This design was run with a modified .lib file in place of the original IHP SG13G2 PDK's. Gate delays, capacitances and power were changed (see the excerpt below), so these are not the results of the original IHP SG13G2. The PDK's .lef, .gds and wire RC files are unchanged.

### src/rtl/maze_port_arbiter.sv
// Round-robin arbiter sharing the single synchronous maze memory port between two requesters.
// Define MAZE_ARB_STATS_EN to add saturating per-requester grant counters with a clear input.
module maze_port_arbiter #(
  parameter int maze_width = 6
) (
  input  logic                  clk,
  input  logic                  rst,
  input  logic                  req0,
  input  logic                  req1,
  input  logic [maze_width-1:0] row0,
  input  logic [maze_width-1:0] col0,
  input  logic [maze_width-1:0] row1,
  input  logic [maze_width-1:0] col1,
  input  logic                  we0,
  input  logic                  we1,
  output logic                  gnt0,
  output logic                  gnt1,
  output logic                  rvalid0,
  output logic                  rvalid1,
  output logic                  rdata,
  output logic [maze_width-1:0] row,
  output logic [maze_width-1:0] col,
  output logic                  maze_oe,
  output logic                  maze_we,
`ifdef MAZE_ARB_STATS_EN
  input  logic                  stats_clr,
  output logic [15:0]           gcnt0,
  output logic [15:0]           gcnt1,
`endif
  input  logic                  maze_in
);

  localparam logic [1:0] IDLE  = 2'd0;
  localparam logic [1:0] ISSUE = 2'd1;
  localparam logic [1:0] WAIT  = 2'd2;

  logic [1:0] state;
  logic       sel;
  logic       last;
  logic       we_q;
  logic       take;
  logic       win;

  // Only a tie consults the pointer; a lone requester always wins.
  always_comb begin
    take = req0 | req1;
    win  = 1'b0;
    if (req0 && req1) begin
      win = ~last;
    end else if (req1) begin
      win = 1'b1;
    end
  end

  always_ff @(posedge clk or posedge rst) begin
    if (rst) begin
      state <= IDLE;
      sel   <= 1'b0;
      last  <= 1'b1;
      we_q  <= 1'b0;
      row   <= '0;
      col   <= '0;
    end else begin
      case (state)
        IDLE: begin
          if (take) begin
            state <= ISSUE;
            sel   <= win;
            last  <= win;
            we_q  <= win ? we1 : we0;
            row   <= win ? row1 : row0;
            col   <= win ? col1 : col0;
          end
        end
        ISSUE:   state <= WAIT;
        default: state <= IDLE;
      endcase
    end
  end

  assign gnt0    = (state == ISSUE) && !sel;
  assign gnt1    = (state == ISSUE) && sel;
  assign maze_oe = (state == ISSUE) && !we_q;
  assign maze_we = (state == ISSUE) && we_q;
  assign rvalid0 = (state == WAIT) && !we_q && !sel;
  assign rvalid1 = (state == WAIT) && !we_q && sel;
  // Memory data is only forwarded while a read result is being returned.
  assign rdata   = maze_in & (rvalid0 | rvalid1);

`ifdef MAZE_ARB_STATS_EN
  always_ff @(posedge clk or posedge rst) begin
    if (rst) begin
      gcnt0 <= '0;
      gcnt1 <= '0;
    end else if (stats_clr) begin
      gcnt0 <= '0;
      gcnt1 <= '0;
    end else begin
      if (gnt0 && (gcnt0 != 16'hFFFF)) gcnt0 <= gcnt0 + 16'd1;
      if (gnt1 && (gcnt1 != 16'hFFFF)) gcnt1 <= gcnt1 + 16'd1;
    end
  end
`endif

endmodule

### config.mk
export PLATFORM = ihp-sg13g2
export DESIGN_NAME = maze_port_arbiter
export DESIGN_NICKNAME = d
export VERILOG_FILES = /design/src/rtl/maze_port_arbiter.sv
export SDC_FILE = /design/constraint.sdc
export NUM_CORES = 1
export LEC_CHECK = 0
export BUFFER_PORTS_ARGS = -buffer_cell sg13g2_buf_1
export CAP_MARGIN = 0
export CORE_MARGIN = 20
export CORE_UTILIZATION = 35
export CTS_CLUSTER_SIZE = 8
export DETAILED_ROUTE_END_ITERATION = 10
export LIB_FILES = /design/modified/sg13g2_stdcell_typ_1p20V_25C.lib
export PLACE_DENSITY = 0.73
export SYNTH_ARGS = -nofsm -noshare
export SYNTH_HDL_FRONTEND = slang
export SYNTH_SLANG_ARGS = --single-unit
### constraint.sdc
create_clock -name clk -period 3.05 [get_ports clk]
set_input_delay 0.7625 -clock clk [delete_from_list [all_inputs] [get_ports clk]]
set_output_delay 0.7625 -clock clk [all_outputs]
set_load 0.02 [all_outputs]
### ihp-sg13g2_excerpts/config.mk
# From ihp-sg13g2/config.mk (excerpt)
# The design's config.mk overrides what is set with ?=.
export DONT_USE_CELLS += \
sg13g2_lgcp_1 \
sg13g2_sighold \
sg13g2_slgcp_1 \
sg13g2_dfrbp_2
export IO_PLACER_V ?= Metal2
export IO_PLACER_H ?= Metal3
export CORE_MARGIN ?= 17.5
export PLACE_DENSITY ?= 0.65
export MIN_ROUTING_LAYER    ?= Metal2
export MAX_ROUTING_LAYER    ?= Metal5
### ihp-sg13g2_excerpts/tech.lef
# From ihp-sg13g2/lef/sg13g2_tech.lef (excerpt)
LAYER Metal1
  TYPE ROUTING ;
  DIRECTION HORIZONTAL ;
  PITCH 0.42 ;
  WIDTH 0.16 ;
END Metal1
LAYER Metal2
  TYPE ROUTING ;
  DIRECTION VERTICAL ;
  PITCH 0.48 ;
  WIDTH 0.20 ;
END Metal2
LAYER Metal3
  TYPE ROUTING ;
  DIRECTION HORIZONTAL ;
  PITCH 0.42 ;
  WIDTH 0.20 ;
END Metal3
LAYER Metal4
  TYPE ROUTING ;
  DIRECTION VERTICAL ;
  PITCH 0.48 ;
  WIDTH 0.20 ;
END Metal4
LAYER Metal5
  TYPE ROUTING ;
  DIRECTION HORIZONTAL ;
  PITCH 0.42 ;
  WIDTH 0.20 ;
END Metal5
# From ihp-sg13g2/lef/sg13g2_stdcell.lef (excerpt)
SITE CoreSite
  CLASS CORE ;
  SIZE 0.48 BY 3.78 ;
END CoreSite
### ihp-sg13g2_excerpts/setRC.tcl
# From ihp-sg13g2/setRC.tcl (excerpt)
# Resistance in kohm and capacitance in pF, per um of wire. Final timing uses extracted values instead.
set_layer_rc -layer Metal2 -resistance 2.53519E-03 -capacitance 1.69121E-04
set_layer_rc -layer Metal3 -resistance 1.54329E-03 -capacitance 1.82832E-04
set_layer_rc -layer Metal4 -resistance 6.31424E-04 -capacitance 1.66454E-04
set_layer_rc -layer Metal5 -resistance 6.84051E-04 -capacitance 8.57431E-05
set_wire_rc -signal -resistance 2.07259E-03 -capacitance 1.73072E-04
set_wire_rc -clock -resistance 2.48603E-03 -capacitance 1.44812E-04
### ihp-sg13g2_excerpts/modified/cells.lib
/* modified .lib (not the original values) */
/* An excerpt, not the whole library; the values are the modified ones that the flow read. Cells:
   for some kinds of gate, the type with the most total area after synthesis of the first run. It
   also covers part of the worst setup path after synthesis of the first run. Delay tables are given
   for some arcs of that path, cut to the rows and columns near its slews and loads. Further tables
   are examples, with their first few index points only. Other cells, attributes and tables are
   omitted. */
/* /design/modified/sg13g2_stdcell_typ_1p20V_25C.lib (modified) */
library (sg13g2_stdcell_typ_1p20V_25C) {
  delay_model : table_lookup;
  capacitive_load_unit (1,pf);
  leakage_power_unit : "1pW";
  time_unit : "1ns";
  voltage_unit : "1V";
  input_threshold_pct_fall : 50;
  input_threshold_pct_rise : 50;
  nom_voltage : 1.2;
  output_threshold_pct_fall : 50;
  output_threshold_pct_rise : 50;
  slew_lower_threshold_pct_fall : 20;
  slew_lower_threshold_pct_rise : 20;
  slew_upper_threshold_pct_fall : 80;
  slew_upper_threshold_pct_rise : 80;
  power_lut_template (POWER_7x7ds1) {
    variable_1 : input_transition_time;
    variable_2 : total_output_net_capacitance;
  }
  lu_table_template (TIMING_DELAY_7x7ds1) {
    variable_1 : input_net_transition;
    variable_2 : total_output_net_capacitance;
  }
  power_lut_template (passive_POWER_7x1ds1) {
    variable_1 : input_transition_time;
  }
  cell (sg13g2_and2_1) {
    area : 9.072;
    cell_leakage_power : 352.282;
    pin (X) {
      direction : "output";
      function : "(A*B)";
      max_capacitance : 0.3;
      timing () {
        related_pin : "A";
        timing_sense : positive_unate;
        timing_type : combinational;
        cell_rise (TIMING_DELAY_7x7ds1) {
          index_1 ("0.0186, 0.0966, 0.174");
          index_2 ("0.001, 0.0234, 0.039");
          values ( \
            "0.0762421, 0.155344, 0.205603", \
            "0.11326, 0.193482, 0.243653", \
            "0.137553, 0.218724, 0.269155" \
          );
        }
      }
    }
    pin (A) {
      direction : "input";
      capacitance : 0.00343246;
    }
    pin (B) {
      direction : "input";
      capacitance : 0.00342376;
    }
  }
  cell (sg13g2_buf_8) {
    area : 23.5872;
    cell_leakage_power : 803.52;
    pin (X) {
      direction : "output";
      function : "A";
      max_capacitance : 2.4;
      timing () {
        related_pin : "A";
        timing_sense : positive_unate;
        timing_type : combinational;
        cell_rise (TIMING_DELAY_7x7ds1) {
          index_1 ("0.0186, 0.0966");
          index_2 ("0.001, 0.1872");
          values ( \
            "0.0458137, 0.105543", \
            "0.0768164, 0.13751" \
          );
        }
      }
      internal_power () {
        related_pin : "A";
        rise_power (POWER_7x7ds1) {
          index_1 ("0.0186, 0.0966, 0.174");
          index_2 ("0.001, 0.1872, 0.312");
          values ( \
            "0.0402275, 0.0448283, 0.045061", \
            "0.0394351, 0.0426187, 0.0437195", \
            "0.0399303, 0.0419524, 0.0422037" \
          );
        }
      }
    }
    pin (A) {
      direction : "input";
      capacitance : 0.0105359;
    }
  }
  cell (sg13g2_dfrbpq_1) {
    area : 48.9888;
    cell_leakage_power : 724.933;
    pin (Q) {
      direction : "output";
      function : "IQ";
      max_capacitance : 0.3;
      timing () {
        related_pin : "CLK";
        timing_sense : non_unate;
        timing_type : rising_edge;
        cell_rise (TIMING_DELAY_7x7ds1) {
          index_1 ("0.0186, 0.0966, 0.174");
          index_2 ("0.001, 0.0234");
          values ( \
            "0.223526, 0.316825", \
            "0.277253, 0.371374", \
            "0.313959, 0.407907" \
          );
        }
      }
    }
    pin (CLK) {
      direction : "input";
      capacitance : 0.00351749;
      internal_power () {
        rise_power (passive_POWER_7x1ds1) {
          index_1 ("0.0186, 0.0966, 0.174");
          values ( \
            "0.00762229, 0.00735574, 0.00737396" \
          );
        }
      }
    }
    pin (D) {
      direction : "input";
      capacitance : 0.00180292;
    }
    pin (RESET_B) {
      direction : "input";
      capacitance : 0.00646006;
    }
    ff (IQ,IQN) {
      clear : "RESET_B'";
      clocked_on : "CLK";
      next_state : "D";
    }
  }
  cell (sg13g2_inv_1) {
    area : 5.4432;
    cell_leakage_power : 114.036;
    pin (Y) {
      direction : "output";
      function : "!(A)";
      max_capacitance : 0.3;
      timing () {
        related_pin : "A";
        timing_sense : negative_unate;
        timing_type : combinational;
        cell_rise (TIMING_DELAY_7x7ds1) {
          index_1 ("0.0186, 0.0966");
          index_2 ("0.001, 0.0234");
          values ( \
            "0.0300245, 0.123949", \
            "0.0581568, 0.185973" \
          );
        }
      }
    }
    pin (A) {
      direction : "input";
      capacitance : 0.0041578;
    }
  }
  cell (sg13g2_nand4_1) {
    area : 10.8864;
    cell_leakage_power : 107.139;
    pin (Y) {
      direction : "output";
      function : "!(A*B*C*D)";
      max_capacitance : 0.3;
      timing () {
        related_pin : "A";
        timing_sense : negative_unate;
        timing_type : combinational;
        cell_rise (TIMING_DELAY_7x7ds1) {
          index_1 ("0.0186, 0.0966, 0.174");
          index_2 ("0.001, 0.0234, 0.039");
          values ( \
            "0.0335229, 0.111625, 0.164806", \
            "0.0646061, 0.164818, 0.219604", \
            "0.0800381, 0.207235, 0.268133" \
          );
        }
      }
      internal_power () {
        related_pin : "D";
        rise_power (POWER_7x7ds1) {
          index_1 ("0.0186, 0.0966");
          index_2 ("0.001, 0.0234");
          values ( \
            "0.00208333, 0.00204987", \
            "0.00190285, 0.00197561" \
          );
        }
      }
    }
    pin (A) {
      direction : "input";
      capacitance : 0.00353137;
    }
    pin (B) {
      direction : "input";
      capacitance : 0.00370272;
    }
    pin (C) {
      direction : "input";
      capacitance : 0.00372576;
    }
    pin (D) {
      direction : "input";
      capacitance : 0.00368919;
    }
  }
  cell (sg13g2_nor2_1) {
    area : 7.2576;
    cell_leakage_power : 112.776;
    pin (Y) {
      direction : "output";
      function : "!(A+B)";
      max_capacitance : 0.3;
      timing () {
        related_pin : "A";
        timing_sense : negative_unate;
        timing_type : combinational;
        cell_rise (TIMING_DELAY_7x7ds1) {
          index_1 ("0.0186, 0.0966");
          index_2 ("0.001, 0.0234");
          values ( \
            "0.039431, 0.162542", \
            "0.061674, 0.191798" \
          );
        }
      }
    }
    pin (A) {
      direction : "input";
      capacitance : 0.00380085;
    }
    pin (B) {
      direction : "input";
      capacitance : 0.00364882;
    }
  }
  cell (sg13g2_o21ai_1) {
    area : 9.072;
    cell_leakage_power : 201.358;
    pin (Y) {
      direction : "output";
      function : "!((A1+A2)*B1)";
      max_capacitance : 0.3;
      timing () {
        related_pin : "A1";
        timing_sense : negative_unate;
        timing_type : combinational;
        cell_rise (TIMING_DELAY_7x7ds1) {
          index_1 ("0.0186, 0.0966, 0.174");
          index_2 ("0.001, 0.0234");
          values ( \
            "0.0648363, 0.216918", \
            "0.0924879, 0.248351", \
            "0.110467, 0.275252" \
          );
        }
      }
    }
    pin (A1) {
      direction : "input";
      capacitance : 0.00397843;
    }
    pin (A2) {
      direction : "input";
      capacitance : 0.00394191;
    }
    pin (B1) {
      direction : "input";
      capacitance : 0.00378736;
    }
  }
  cell (sg13g2_or2_2) {
    area : 10.8864;
    cell_leakage_power : 418.616;
    pin (X) {
      direction : "output";
      function : "(A+B)";
      max_capacitance : 0.6;
      timing () {
        related_pin : "A";
        timing_sense : positive_unate;
        timing_type : combinational;
        cell_rise (TIMING_DELAY_7x7ds1) {
          index_1 ("0.0186, 0.0966");
          index_2 ("0.001, 0.0468");
          values ( \
            "0.070572, 0.146478", \
            "0.114609, 0.19133" \
          );
        }
      }
    }
    pin (A) {
      direction : "input";
      capacitance : 0.00346309;
    }
    pin (B) {
      direction : "input";
      capacitance : 0.00321992;
    }
  }
}
(results with the modified .lib)
# == After elaboration in Yosys (flattened, before gate mapping) ==
# Index checks and enable logic that the tools add are counted.
# totals
register_bits,17
latchBits,0
ram_bits,0
romBits,0
input_bits,31
out_inout_bits,19
elab_cells,32
memories,0
# op_classes
addsub,0
multipliers,0
div,0
magnitude_cmp,0
n_eq_ne,3
shifts,0
mux,7
n_bitwise,4
n_reduce_logical,12
# op_table
op,count
two-way mux 6 bit,2
logical AND 1 bit,8
one-hot mux 2 bit (2 select lines),1
two-way mux 1 bit,3
"== test 2 x 1 -> 1 bit, second input constant",1
"== test 2 bit, second input constant",1
logical NOT 1 bit,2
logical NOT 2 bit,1
two-way mux 2 bit,1
"!= test 2 bit, second input constant",1
bitwise OR 1 bit,2
AND reduction 2 bit,1
AND 1 bit,1
inverter 1 bit,1

# == Depth between registers and ports, before layout ==
# Gate-level depths: netlist of the first run.
# logic_depth
depth_word,5
ltp_mapped,5
depth_no_buf,4

# == Worst setup path before layout of the first run ==
# No wires, ideal clock.
# synth_path
path_kind,input-to-output
start,input port maze_in
end,output port rdata
arrival_time_ns,0.897
required_time_ns,2.288
path_slack_ns,1.391
stages,1
n_path_buf,0
cell_sequence,and2_1
# synth_between
elab_chain_cells,1
# synth_rtl
element,line,text
start: declaration,30,input logic maze_in
AND 1 bit,88,assign rdata = maze_in & (rvalid0 | rvalid1);
end: declaration,20,"output logic rdata,"
# Every way passes these cells.

# == Worst setup path after layout of the first run ==
# layout_path
start,register state[1]
end,output port maze_we
# layout_between
elab_chain_cells,2
# layout_rtl
element,line,text
start: declaration,37,logic [1:0] state;
start signal: assignment,57,state <= IDLE;
start signal: assignment,67,state <= ISSUE;
start signal: assignment,75,ISSUE: state <= WAIT;
== test 2 x 1 -> 1 bit,84,assign maze_we = (state == ISSUE) && we_q;
logical AND 1 bit,84,
end: declaration,24,"output logic maze_we,"
# Every way passes these cells.

# == Cells and area after synthesis of the first run, for the excerpt's cell types ==
# synth_cells_by_type
lib_cell,count,area_um2
dfrbpq_1,17,832.8
nand4_1,26,283.0
buf_8,7,165.1
o21ai_1,15,136.1
and2_1,4,36.3
nor2_1,5,36.3
inv_1,5,27.2
or2_2,1,10.9
types not in the excerpt (7),23,223.2
all cells,103,1750.9

# == Slew, load and delay along the worst setup path after synthesis of the first run ==
# No wires, ideal clock.
# synth_launch
path_kind,input-to-output
port_arrival_ns,0.7625
# synth_path_arcs
lib_cell,arc,edge_in_out,input_transition_ns,fanout,output_load_pF,arc_delay_ns,out_arrival_ns
and2_1,A -> X,rise -> rise,0.0000,1,0.0200,0.1343,0.8968
# synth_path_end
arrival_time_ns,0.8968
required_time_ns,2.2875
path_slack_ns,1.3907

(results with the modified .lib)
==> results of run 1 <==
[per-layer routing]
metal | up-vias | wire length (µm) | part of all wire
Metal5 | - | 0 | 0
Metal1 | 517 | - | -
Metal2 | 457 | 2340 | 0.54
Metal3 | 26 | 1880 | 0.44
Metal4 | 0 | 96 | 0.022
[registers in the layout, indices dropped and copies added (netlist names)]
signal  cells
col         6
row         6
state       2
last        1
sel         1
we_q        1
[worst min path at each step]
stage                                    end  slack (ns)  cells past startpoint
final                     col[4]$_DFFE_PP0P_        0.45                      2
after detailed placement  col[4]$_DFFE_PP0P_        0.44                      2
after global placement    row[3]$_DFFE_PP0P_        0.44                      2
after floorplan             last$_DFFE_PP1P_        0.42                      2
after global routing      row[1]$_DFFE_PP0P_        0.47                      2
after CTS                 col[4]$_DFFE_PP0P_        0.46                      2
[cell families (layout without fill, tap and decap cells)]
group / count (synthesis) / count (layout)
simple gates: 56 / 56
flops: 17 / 17
compound gates: 15 / 15
buf+inv: 15 / 76
[metrics by stage]
| step | utilization | std cells | total power, mW | cell area [µm²] |
|---|---|---|---|---|
| 2_1_floorplan | - | 103 | 0.6557 | 1751 |
| 6_report | 0.4361 | 164 | 0.8431 | 2094 |
| 5_1_grt | 0.4361 | 164 | 0.9025 | 2094 |
| 3_5_place_dp | 0.4176 | 156 | 0.7157 | 2005 |
| 3_3_place_gp | 0.4176 | 156 | 0.7052 | 2005 |
| 4_1_cts | 0.4361 | 164 | 0.8514 | 2094 |
[worst register-to-register path, stage by stage, from the launching register on]
cell and delay, ns:
dfrbpq_1 0.31, nor2_2 0.13, buf_1 0.12, buf_1 0.12, buf_1 0.16, nand4_1 0.19
nand3_1 0.10
[final cells by class]
type,instances,area share
Sequential cell,17,0.3977
Multi-Input combinational cell,71,0.3284
Timing Repair Buffer,63,0.2184
Clock buffer,5,0.03466
Inverter,5,0.01300
Clock inverter,3,0.007799
[power groups by stage]
| stage | combinational, mW | clock, mW | sequential (mW) |
|---|---|---|---|
| 2_1_floorplan | 0.265 | 0 | 0.391 |
| 3_3_place_gp | 0.351 | 0 | 0.354 |
| 3_5_place_dp | 0.359 | 0 | 0.357 |
| 4_1_cts | 0.361 | 0.135 | 0.355 |
| 5_1_grt | 0.393 | 0.145 | 0.365 |
| 6_report | 0.356 | 0.133 | 0.354 |
[placed cells by master, fill, tap and decap left out]
cell      netlist  layout
dfrbpq_1       17      17
buf_4           2       5
and2_1          4       4
buf_1           0      63
nand2_1         2       2
nor2_1          5       5
or2_2           1       1
nand3_1        15      15
nor2_2          1       1
nand4_1        26      26
nor3_1          1       1
inv_1           5       8
o21ai_1        15      15
nand2b_2        1       1
==> flow_metrics.py, run 1 <==
metrics = {
    "timing": {
        "layout_setup_ws_ns": 1.235,
        "slew_viol_final": 0,
        "clock.fmax_mhz": 551.0,
        "whs_ns": 0.4532,
        "final.min_clock_period_ns": 1.815,
        "fin_crit_sh": 0.5950,
        "slew_headroom": 0.8790,
        "setup_tns_ns": 0,
        "fin_skew_ns": 0.003680,
        "hold_violations": 0,
        "worst-slew-pin-transition_ns": 0.3033,
        "drv_fanout": 0,
        "finalSetupViolCount": 0,
        "rsz0062_at_grt": "false",
    },
    "floorplanning": {
        "start_util": 0.3647,
        "die_x_um": 110.7,
        "io_pins": 50,
        "n_tap_cell": 0,
        "die_y_um": 110.7,
        "rows": 18,
        "core_area_mm2": 0.004801,
        "fp.dieArea_mm2": 0.01226,
    },
    "cts": {
        "cts_root_buf": "buf_4",
        "cts.reportedPaths.clkPinSlew_ns": 0.03,
        "cts_resized": 0,
        "cts_hold_buf": 0,
        "cts_tree": "done",
        "cts_buffer_depth": 2,
        "postCtsSetupBuffers": 0,
        "clk_latency_ns": 0.15,
        "clock_sinks": 17,
        "htree_num_levels": 2,
        "cts_made_buffers": 5,
    },
    "grt": {
        "grt_pass1_vias": 1029,
        "grt_first_pass_wirelength_mm": 6.782,
        "antenna_found_initial": 0,
        "grtUsagemetal2": 0.1312,
        "grt_usage": 0.05004,
        "busiest_layer": "Metal2",
        "grt_max_degree": 9,
        "use_metal3": 0.07625,
        "grt_overflow": 0,
        "metal4_usage": 0,
    },
    "route": {
        "wire_per_inst_um": 26.32,
        "routed_via_density": 6.098,
        "wirelength_mm": 4.316,
        "dr.pass1.iters": 4,
        "via_count": 1000,
        "detail-route-antenna-nets": 0,
        "drc": 0,
        "drt-initial-drc-count": 82,
    },
    "power_and_ir_drop": {
        "pwr-share-clk": 0.158,
        "ir_drop_mv": 1.873,
        "p_comb_frac": 0.422,
        "sw_frac_of_total": 0.4164,
        "power_frac_seq": 0.420,
        "power_density_mw_per_mm2": 402.6,
        "switching_power_mw": 0.3510,
        "intPower_mw": 0.4916,
        "p_leak_nw": 409.2,
    },
    "layout": {
        "drive_above_1_share": 0.04878,
        "area_growth_pct": 19.59,
        "register_area_um2": 832.8,
        "num-fill-cells": 315,
        "diodes": 0,
        "nets": 194,
        "multiInputGateArea_um2": 687.7,
    },
    "setup_path": {
        "slowest_delay_ns": 0.29,
        "reg2reg_slack_ns": 1.75,
        "worstSetupStartpointType": "flip-flop",
        "path_common_cell": "inv_1",
        "arrival_ns": 1.05,
        "cp_slowest_cell": "dfrbpq_1",
        "crit_family": "buffers and inverters",
        "worst_r2r_startpoint": "state[0]$_DFFE_PP0P_",
        "path_class": "reg -> out",
        "cp-endpoint": "maze_we",
        "crit_required_ns": 2.29,
        "r2r-end": "row[3]$_DFFE_PP0P_",
        "crit_start": "state[1]$_DFFE_PP0P_",
        "cp_cell_sequence": "inv_1 -> nand2_1 -> inv_1 -> and2_1 -> buf_1",
        "cp.depth": 5,
        "rr_worst_depth": 6,
        "critPathMaxFanout": 4,
        "end_kind": "output pin",
        "cp_num_buf_inv": 3,
    },
    "place": {
        "hpwl_mm": 3.586,
        "gp_congestion": 0.5413,
        "dp_slack_ns": 1.211,
        "io_buffers": 49,
    },
    "synthesis": {
        "syn_area_per_cell_um2": 17.00,
        "yosysSeqAreaShare": 0.4756,
        "synthTopCellsByArea": "dfrbpq_1, nand4_1, buf_8",
        "synth_top_area_share": 0.4756,
        "synth_top_cell_by_area": "dfrbpq_1",
        "synth_most_common_cell": "nand4_1",
        "syn_area_mm2": 0.001751,
        "synthCells": 103,
        "synth_comb_area_leader": "simple AND/OR/NAND/NOR gates",
        "yosysUniqueCellTypes": 15,
        "ys_warn_count": 1,
        "synth-xor-area-share": 0,
        "synthSimpleGateAreaFrac": 0.3150,
        "synth_commonest_cells": "nand4_1, dfrbpq_1, nand3_1, o21ai_1, buf_8",
        "ys_ff_latch": 17,
        "synthMuxAreaShare": 0,
        "synth_compound_area_frac": 0.07772,
        "synth_flop_cell": "dfrbpq_1",
        "syn-num-nets": 134,
    },
    "run": {
        "maxCapViolations": 0,
    },
    "outcome": {
        "status": "completed",
    },
    "worst_hold_path": {
        "hold_start": "col[4]$_DFFE_PP0P_",
        "hold_class": "reg -> reg",
    },
}
No activity file was read; power rests on OpenSTA's default activity.
==> inputs of run 2 (changes only) <==
==> constraint.sdc (replaced) <==
create_clock -name clk -period 1.7 [get_ports clk]
set_input_delay 0.425 -clock clk [delete_from_list [all_inputs] [get_ports clk]]
set_output_delay 0.425 -clock clk [all_outputs]
set_load 0.02 [all_outputs]
(results with the modified .lib)
==> flow_metrics.py, run 2 (synthesized netlist as in run 1, its figures left out) <==
metrics = {
    "layout": {
        "mostFrequentLayoutCell": "buf_1",
        "fin_cells": 166,
        "area_growth_pct": 20.52,
        "nets": 196,
        "layout_common_cells": "buf_1, nand4_1, dfrbpq_1",
        "drive_above_1_share": 0.05422,
        "reg.largest.list": "col: 6 flops, row: 6 flops, state: 2 flops",
        "diodes": 0,
    },
    "timing": {
        "whs_ns": 0.4510,
        "hold_violations": 0,
        "fin_skew_ns": 0.002589,
        "slew_headroom": 0.8976,
        "final.min_clock_period_ns": 1.508,
        "rsz0062_at_grt": "false",
        "finalSetupViolCount": 0,
        "setup_tns_ns": 0,
        "fin_crit_sh": 0.8873,
        "slew_viol_final": 0,
        "clock.fmax_mhz": 662.9,
        "drv_fanout": 0,
        "worst-slew-pin-transition_ns": 0.2568,
    },
    "route": {
        "drc": 0,
        "route.metal3.wl_mm": 1.975,
        "wire_per_inst_um": 25.87,
        "dr.pass1.iters": 4,
        "via_count": 957,
        "detail-route-antenna-nets": 0,
        "top_layer_used": "Metal4",
        "metal4WireLength_um": 59,
        "wirelength_mm": 4.294,
        "drt-initial-drc-count": 85,
        "routed_via_density": 5.765,
        "routedLengthmetal2_mm": 2.259,
    },
    "outcome": {
        "status": "completed",
    },
    "setup_path": {
        "end_kind": "output pin",
        "path_class": "reg -> out",
        "crit_required_ns": 1.27,
        "cp-endpoint": "maze_we",
        "reg2reg_slack_ns": 0.51,
        "worstSetupStartpointType": "flip-flop",
        "crit_start": "state[1]$_DFFE_PP0P_",
        "critPathMaxFanout": 4,
        "rr_worst_depth": 5,
        "r2r-end": "col[5]$_DFFE_PP0P_",
        "arrival_ns": 1.08,
        "worst_r2r_startpoint": "last$_DFFE_PP1P_",
    },
    "floorplanning": {
        "fp.dieArea_mm2": 0.01226,
        "io_pins": 50,
        "n_tap_cell": 0,
        "rows": 18,
        "die_x_um": 110.7,
        "start_util": 0.3647,
        "core_area_mm2": 0.004801,
        "die_y_um": 110.7,
    },
    "cts": {
        "cts_buffer_depth": 2,
        "htree_num_levels": 2,
        "clock_sinks": 17,
        "cts_resized": 0,
        "cts_root_buf": "buf_4",
        "cts_tree": "done",
        "cts_made_buffers": 5,
        "postCtsSetupBuffers": 0,
        "cts_hold_buf": 0,
        "clk_latency_ns": 0.16,
        "cts.reportedPaths.clkPinSlew_ns": 0.04,
    },
    "power_and_ir_drop": {
        "switching_power_mw": 0.6373,
        "power_frac_seq": 0.417,
        "intPower_mw": 0.8875,
        "fin_total_pwr_mw": 1.525,
        "power_density_mw_per_mm2": 722.8,
        "ir_drop_mv": 5.619,
        "p_comb_frac": 0.428,
        "p_leak_nw": 406.6,
        "pwr-share-clk": 0.156,
        "sw_frac_of_total": 0.4178,
    },
    "grt": {
        "grt_pass1_vias": 995,
        "antenna_found_initial": 0,
        "grt_overflow": 0,
        "grt_max_degree": 9,
        "grt_first_pass_wirelength_mm": 6.688,
        "grt_usage": 0.05114,
    },
    "place": {
        "gp_congestion": 0.5433,
        "hpwl_mm": 3.580,
        "io_buffers": 49,
        "placed_cells": 158,
    },
    "run": {
        "maxCapViolations": 0,
    },
    "worst_hold_path": {
        "hold_class": "reg -> reg",
    },
}
run 2: layout make-up:
| cell class | count | area, µm² |
|---|---|---|
| clock buffers | 5 | 72.58 |
| clock inverters | 3 | 16.33 |
| fillers | 313 | 2691 |
| inverters | 5 | 27.22 |
| multi-input cells | 71 | 687.7 |
| flip-flops and latches | 17 | 832.8 |
| repair buffers | 65 | 473.6 |
run 2: power by group through the flow:
| stage | registers (mW) | clock network, mW | logic, mW |
|---|---|---|---|
| final | 0.636 | 0.237 | 0.652 |
| after detailed placement | 0.642 | 0 | 0.653 |
| after CTS | 0.639 | 0.242 | 0.657 |
| after global routing | 0.653 | 0.264 | 0.720 |
| after global placement | 0.636 | 0 | 0.638 |
| after floorplan | 0.701 | 0 | 0.476 |
run 2: critical path, stage by stage (launching register included):
cell and delay, ns:
dfrbpq_1 0.29, inv_1 0.11, nand2_1 0.16, inv_1 0.12, and2_1 0.13, buf_1 0.10
run 2: worst min path at each step:
stage / start / to / cells past startpoint / slack, ns
finish: row[3]$_DFFE_PP0P_ / row[3]$_DFFE_PP0P_ / 2 / 0.45
global route: col[4]$_DFFE_PP0P_ / col[4]$_DFFE_PP0P_ / 2 / 0.48
CTS: row[4]$_DFFE_PP0P_ / row[4]$_DFFE_PP0P_ / 2 / 0.45
detailed placement: row[4]$_DFFE_PP0P_ / row[4]$_DFFE_PP0P_ / 2 / 0.44
global placement: row[5]$_DFFE_PP0P_ / row[5]$_DFFE_PP0P_ / 2 / 0.44
floorplan: last$_DFFE_PP1P_ / last$_DFFE_PP1P_ / 2 / 0.42
run 2: per-stage QoR:
step / area [µm²] / setup slack, ns / utilization
floorplan: 1751 / 0.3876 / -
finish: 2110 / 0.1915 / 0.4395
detailed placement: 2021 / 0.3036 / 0.4210
global route: 2110 / 0.06695 / 0.4395
CTS: 2110 / 0.1626 / 0.4395
global placement: 2021 / 0.3860 / 0.4210
run 2: per-layer routing:
layer | vias to the layer above | GRT usage
Metal1 | 520 | -
Metal2 | 419 | 0.1316
Metal3 | 18 | 0.07977
Metal4 | 0 | 0
Metal5 | - | 0
==> inputs of run 3 (changes only) <==
==> constraint.sdc (replaced) <==
create_clock -name clk -period 1.8 [get_ports clk]
set_input_delay 0.45 -clock clk [delete_from_list [all_inputs] [get_ports clk]]
set_output_delay 0.45 -clock clk [all_outputs]
set_load 0.02 [all_outputs]
(results with the modified .lib)
==> flow_metrics.py, run 3 (synthesized netlist as in run 1, its figures left out) <==
metrics = {
    "timing": {
        "fin_skew_ns": 0.003753,
        "slew_headroom": 0.9006,
        "rsz0062_at_grt": "false",
        "fin_crit_sh": 0.8476,
        "worst-slew-pin-transition_ns": 0.2492,
        "final.min_clock_period_ns": 1.526,
        "setup_tns_ns": 0,
        "hold_violations": 0,
        "finalSetupViolCount": 0,
        "whs_ns": 0.4512,
        "drv_fanout": 0,
        "slew_viol_final": 0,
        "clock.fmax_mhz": 655.4,
    },
    "cts": {
        "cts_root_buf": "buf_4",
        "cts_made_buffers": 5,
        "cts_resized": 0,
        "clock_sinks": 17,
        "cts_hold_buf": 0,
        "htree_num_levels": 2,
        "cts_buffer_depth": 2,
        "cts.reportedPaths.clkPinSlew_ns": 0.03,
        "postCtsSetupBuffers": 0,
        "clk_latency_ns": 0.16,
        "cts_tree": "done",
    },
    "layout": {
        "diodes": 0,
        "nets": 195,
        "drive_above_1_share": 0.04848,
        "layout_common_cells": "buf_1, nand4_1, dfrbpq_1",
        "mostFrequentLayoutCell": "buf_1",
        "area_growth_pct": 20.00,
        "reg.largest.list": "col: 6 flops, row: 6 flops, state: 2 flops",
    },
    "route": {
        "drc": 0,
        "drt-initial-drc-count": 46,
        "dr.pass1.iters": 4,
        "detail-route-antenna-nets": 0,
        "wire_per_inst_um": 26.46,
        "wirelength_mm": 4.366,
        "via_count": 1037,
        "routed_via_density": 6.285,
    },
    "grt": {
        "grt_first_pass_wirelength_mm": 6.832,
        "antenna_found_initial": 0,
        "grt_overflow": 0,
        "grt_pass1_vias": 1040,
        "grt_max_degree": 9,
        "grt_usage": 0.05148,
    },
    "setup_path": {
        "rr_worst_depth": 5,
        "cp.depth": 5,
        "slowest_delay_ns": 0.29,
        "cp-endpoint": "maze_we",
        "critPathMaxFanout": 4,
        "worstSetupStartpointType": "flip-flop",
        "arrival_ns": 1.08,
        "end_kind": "output pin",
        "crit_family": "buffers and inverters",
        "crit_required_ns": 1.35,
        "cp_num_buf_inv": 3,
        "crit_start": "state[1]$_DFFE_PP0P_",
        "reg2reg_slack_ns": 0.56,
        "cp_slowest_cell": "dfrbpq_1",
        "path_common_cell": "inv_1",
        "cp_cell_sequence": "inv_1 -> nand2_1 -> inv_1 -> and2_1 -> buf_1",
        "path_class": "reg -> out",
        "r2r-end": "col[5]$_DFFE_PP0P_",
        "worst_r2r_startpoint": "last$_DFFE_PP1P_",
    },
    "floorplanning": {
        "core_area_mm2": 0.004801,
        "die_y_um": 110.7,
        "rows": 18,
        "start_util": 0.3647,
        "die_x_um": 110.7,
        "io_pins": 50,
        "n_tap_cell": 0,
        "fp.dieArea_mm2": 0.01226,
    },
    "power_and_ir_drop": {
        "p_leak_nw": 404.4,
        "power_density_mw_per_mm2": 684.1,
        "ir_drop_mv": 3.551,
    },
    "place": {
        "gp_congestion": 0.5449,
        "hpwl_mm": 3.707,
        "io_buffers": 49,
    },
    "worst_hold_path": {
        "hold_class": "reg -> reg",
    },
    "run": {
        "maxCapViolations": 0,
    },
    "outcome": {
        "status": "completed",
    },
}
## run 3: power breakdown
group / switching [mW] / total (mW) / internal (mW)
combinational: 0.422 / 0.611 / 0.189
clock: 0.106 / 0.223 / 0.116
sequential: 0.0776 / 0.603 / 0.525
total: 0.606 / 1.44 / 0.831
## run 3: routing by layer
layer / part of all wire / track usage / vias up / wire [µm]
Metal1: - / - / 520 / -
Metal2: 0.50 / 0.1269 / 485 / 2164
Metal3: 0.48 / 0.08446 / 32 / 2080
Metal4: 0.027 / 0 / 0 / 120
Metal5: 0 / 0 / - / 0
## run 3: worst min path at each step
stage	startpoint	endpoint	slack, ns	cells after the start
2_1_floorplan	last$_DFFE_PP1P_	last$_DFFE_PP1P_	0.42	2
5_1_grt	col[2]$_DFFE_PP0P_	col[2]$_DFFE_PP0P_	0.49	2
3_5_place_dp	col[2]$_DFFE_PP0P_	col[2]$_DFFE_PP0P_	0.45	2
4_1_cts	col[2]$_DFFE_PP0P_	col[2]$_DFFE_PP0P_	0.46	2
6_report	col[2]$_DFFE_PP0P_	col[2]$_DFFE_PP0P_	0.45	2
3_3_place_gp	row[5]$_DFFE_PP0P_	row[5]$_DFFE_PP0P_	0.44	2
## run 3: area by class of cell
type / instances / area [µm²]
clock buffers: 5 / 72.58
clock inverters: 3 / 16.33
fillers: 316 / 2700
inverters: 5 / 27.22
multi-input cells: 71 / 687.7
flip-flops and latches: 17 / 832.8
repair buffers: 64 / 464.5
## run 3: worst register-to-register path: cells and delay by family, from the launching register on
kind                   cells  stage delay (ns)
buffers and inverters      2             0.27
DFF                        1             0.31
and+or+nand+nor            3             0.47
## run 3: stage by stage
step                      instance area, µm²  setup slack, ns  utilization  power (mW)  instances
after floorplan                         1751           0.4626            -       1.111        103
after global routing                    2101           0.1748       0.4376       1.537        165
after global placement                  2012           0.4565       0.4191       1.195        157
after detailed placement                2012           0.3876       0.4191       1.219        157
after CTS                               2101           0.2710       0.4376       1.444        165
final                                   2101           0.2743       0.4376       1.437        165
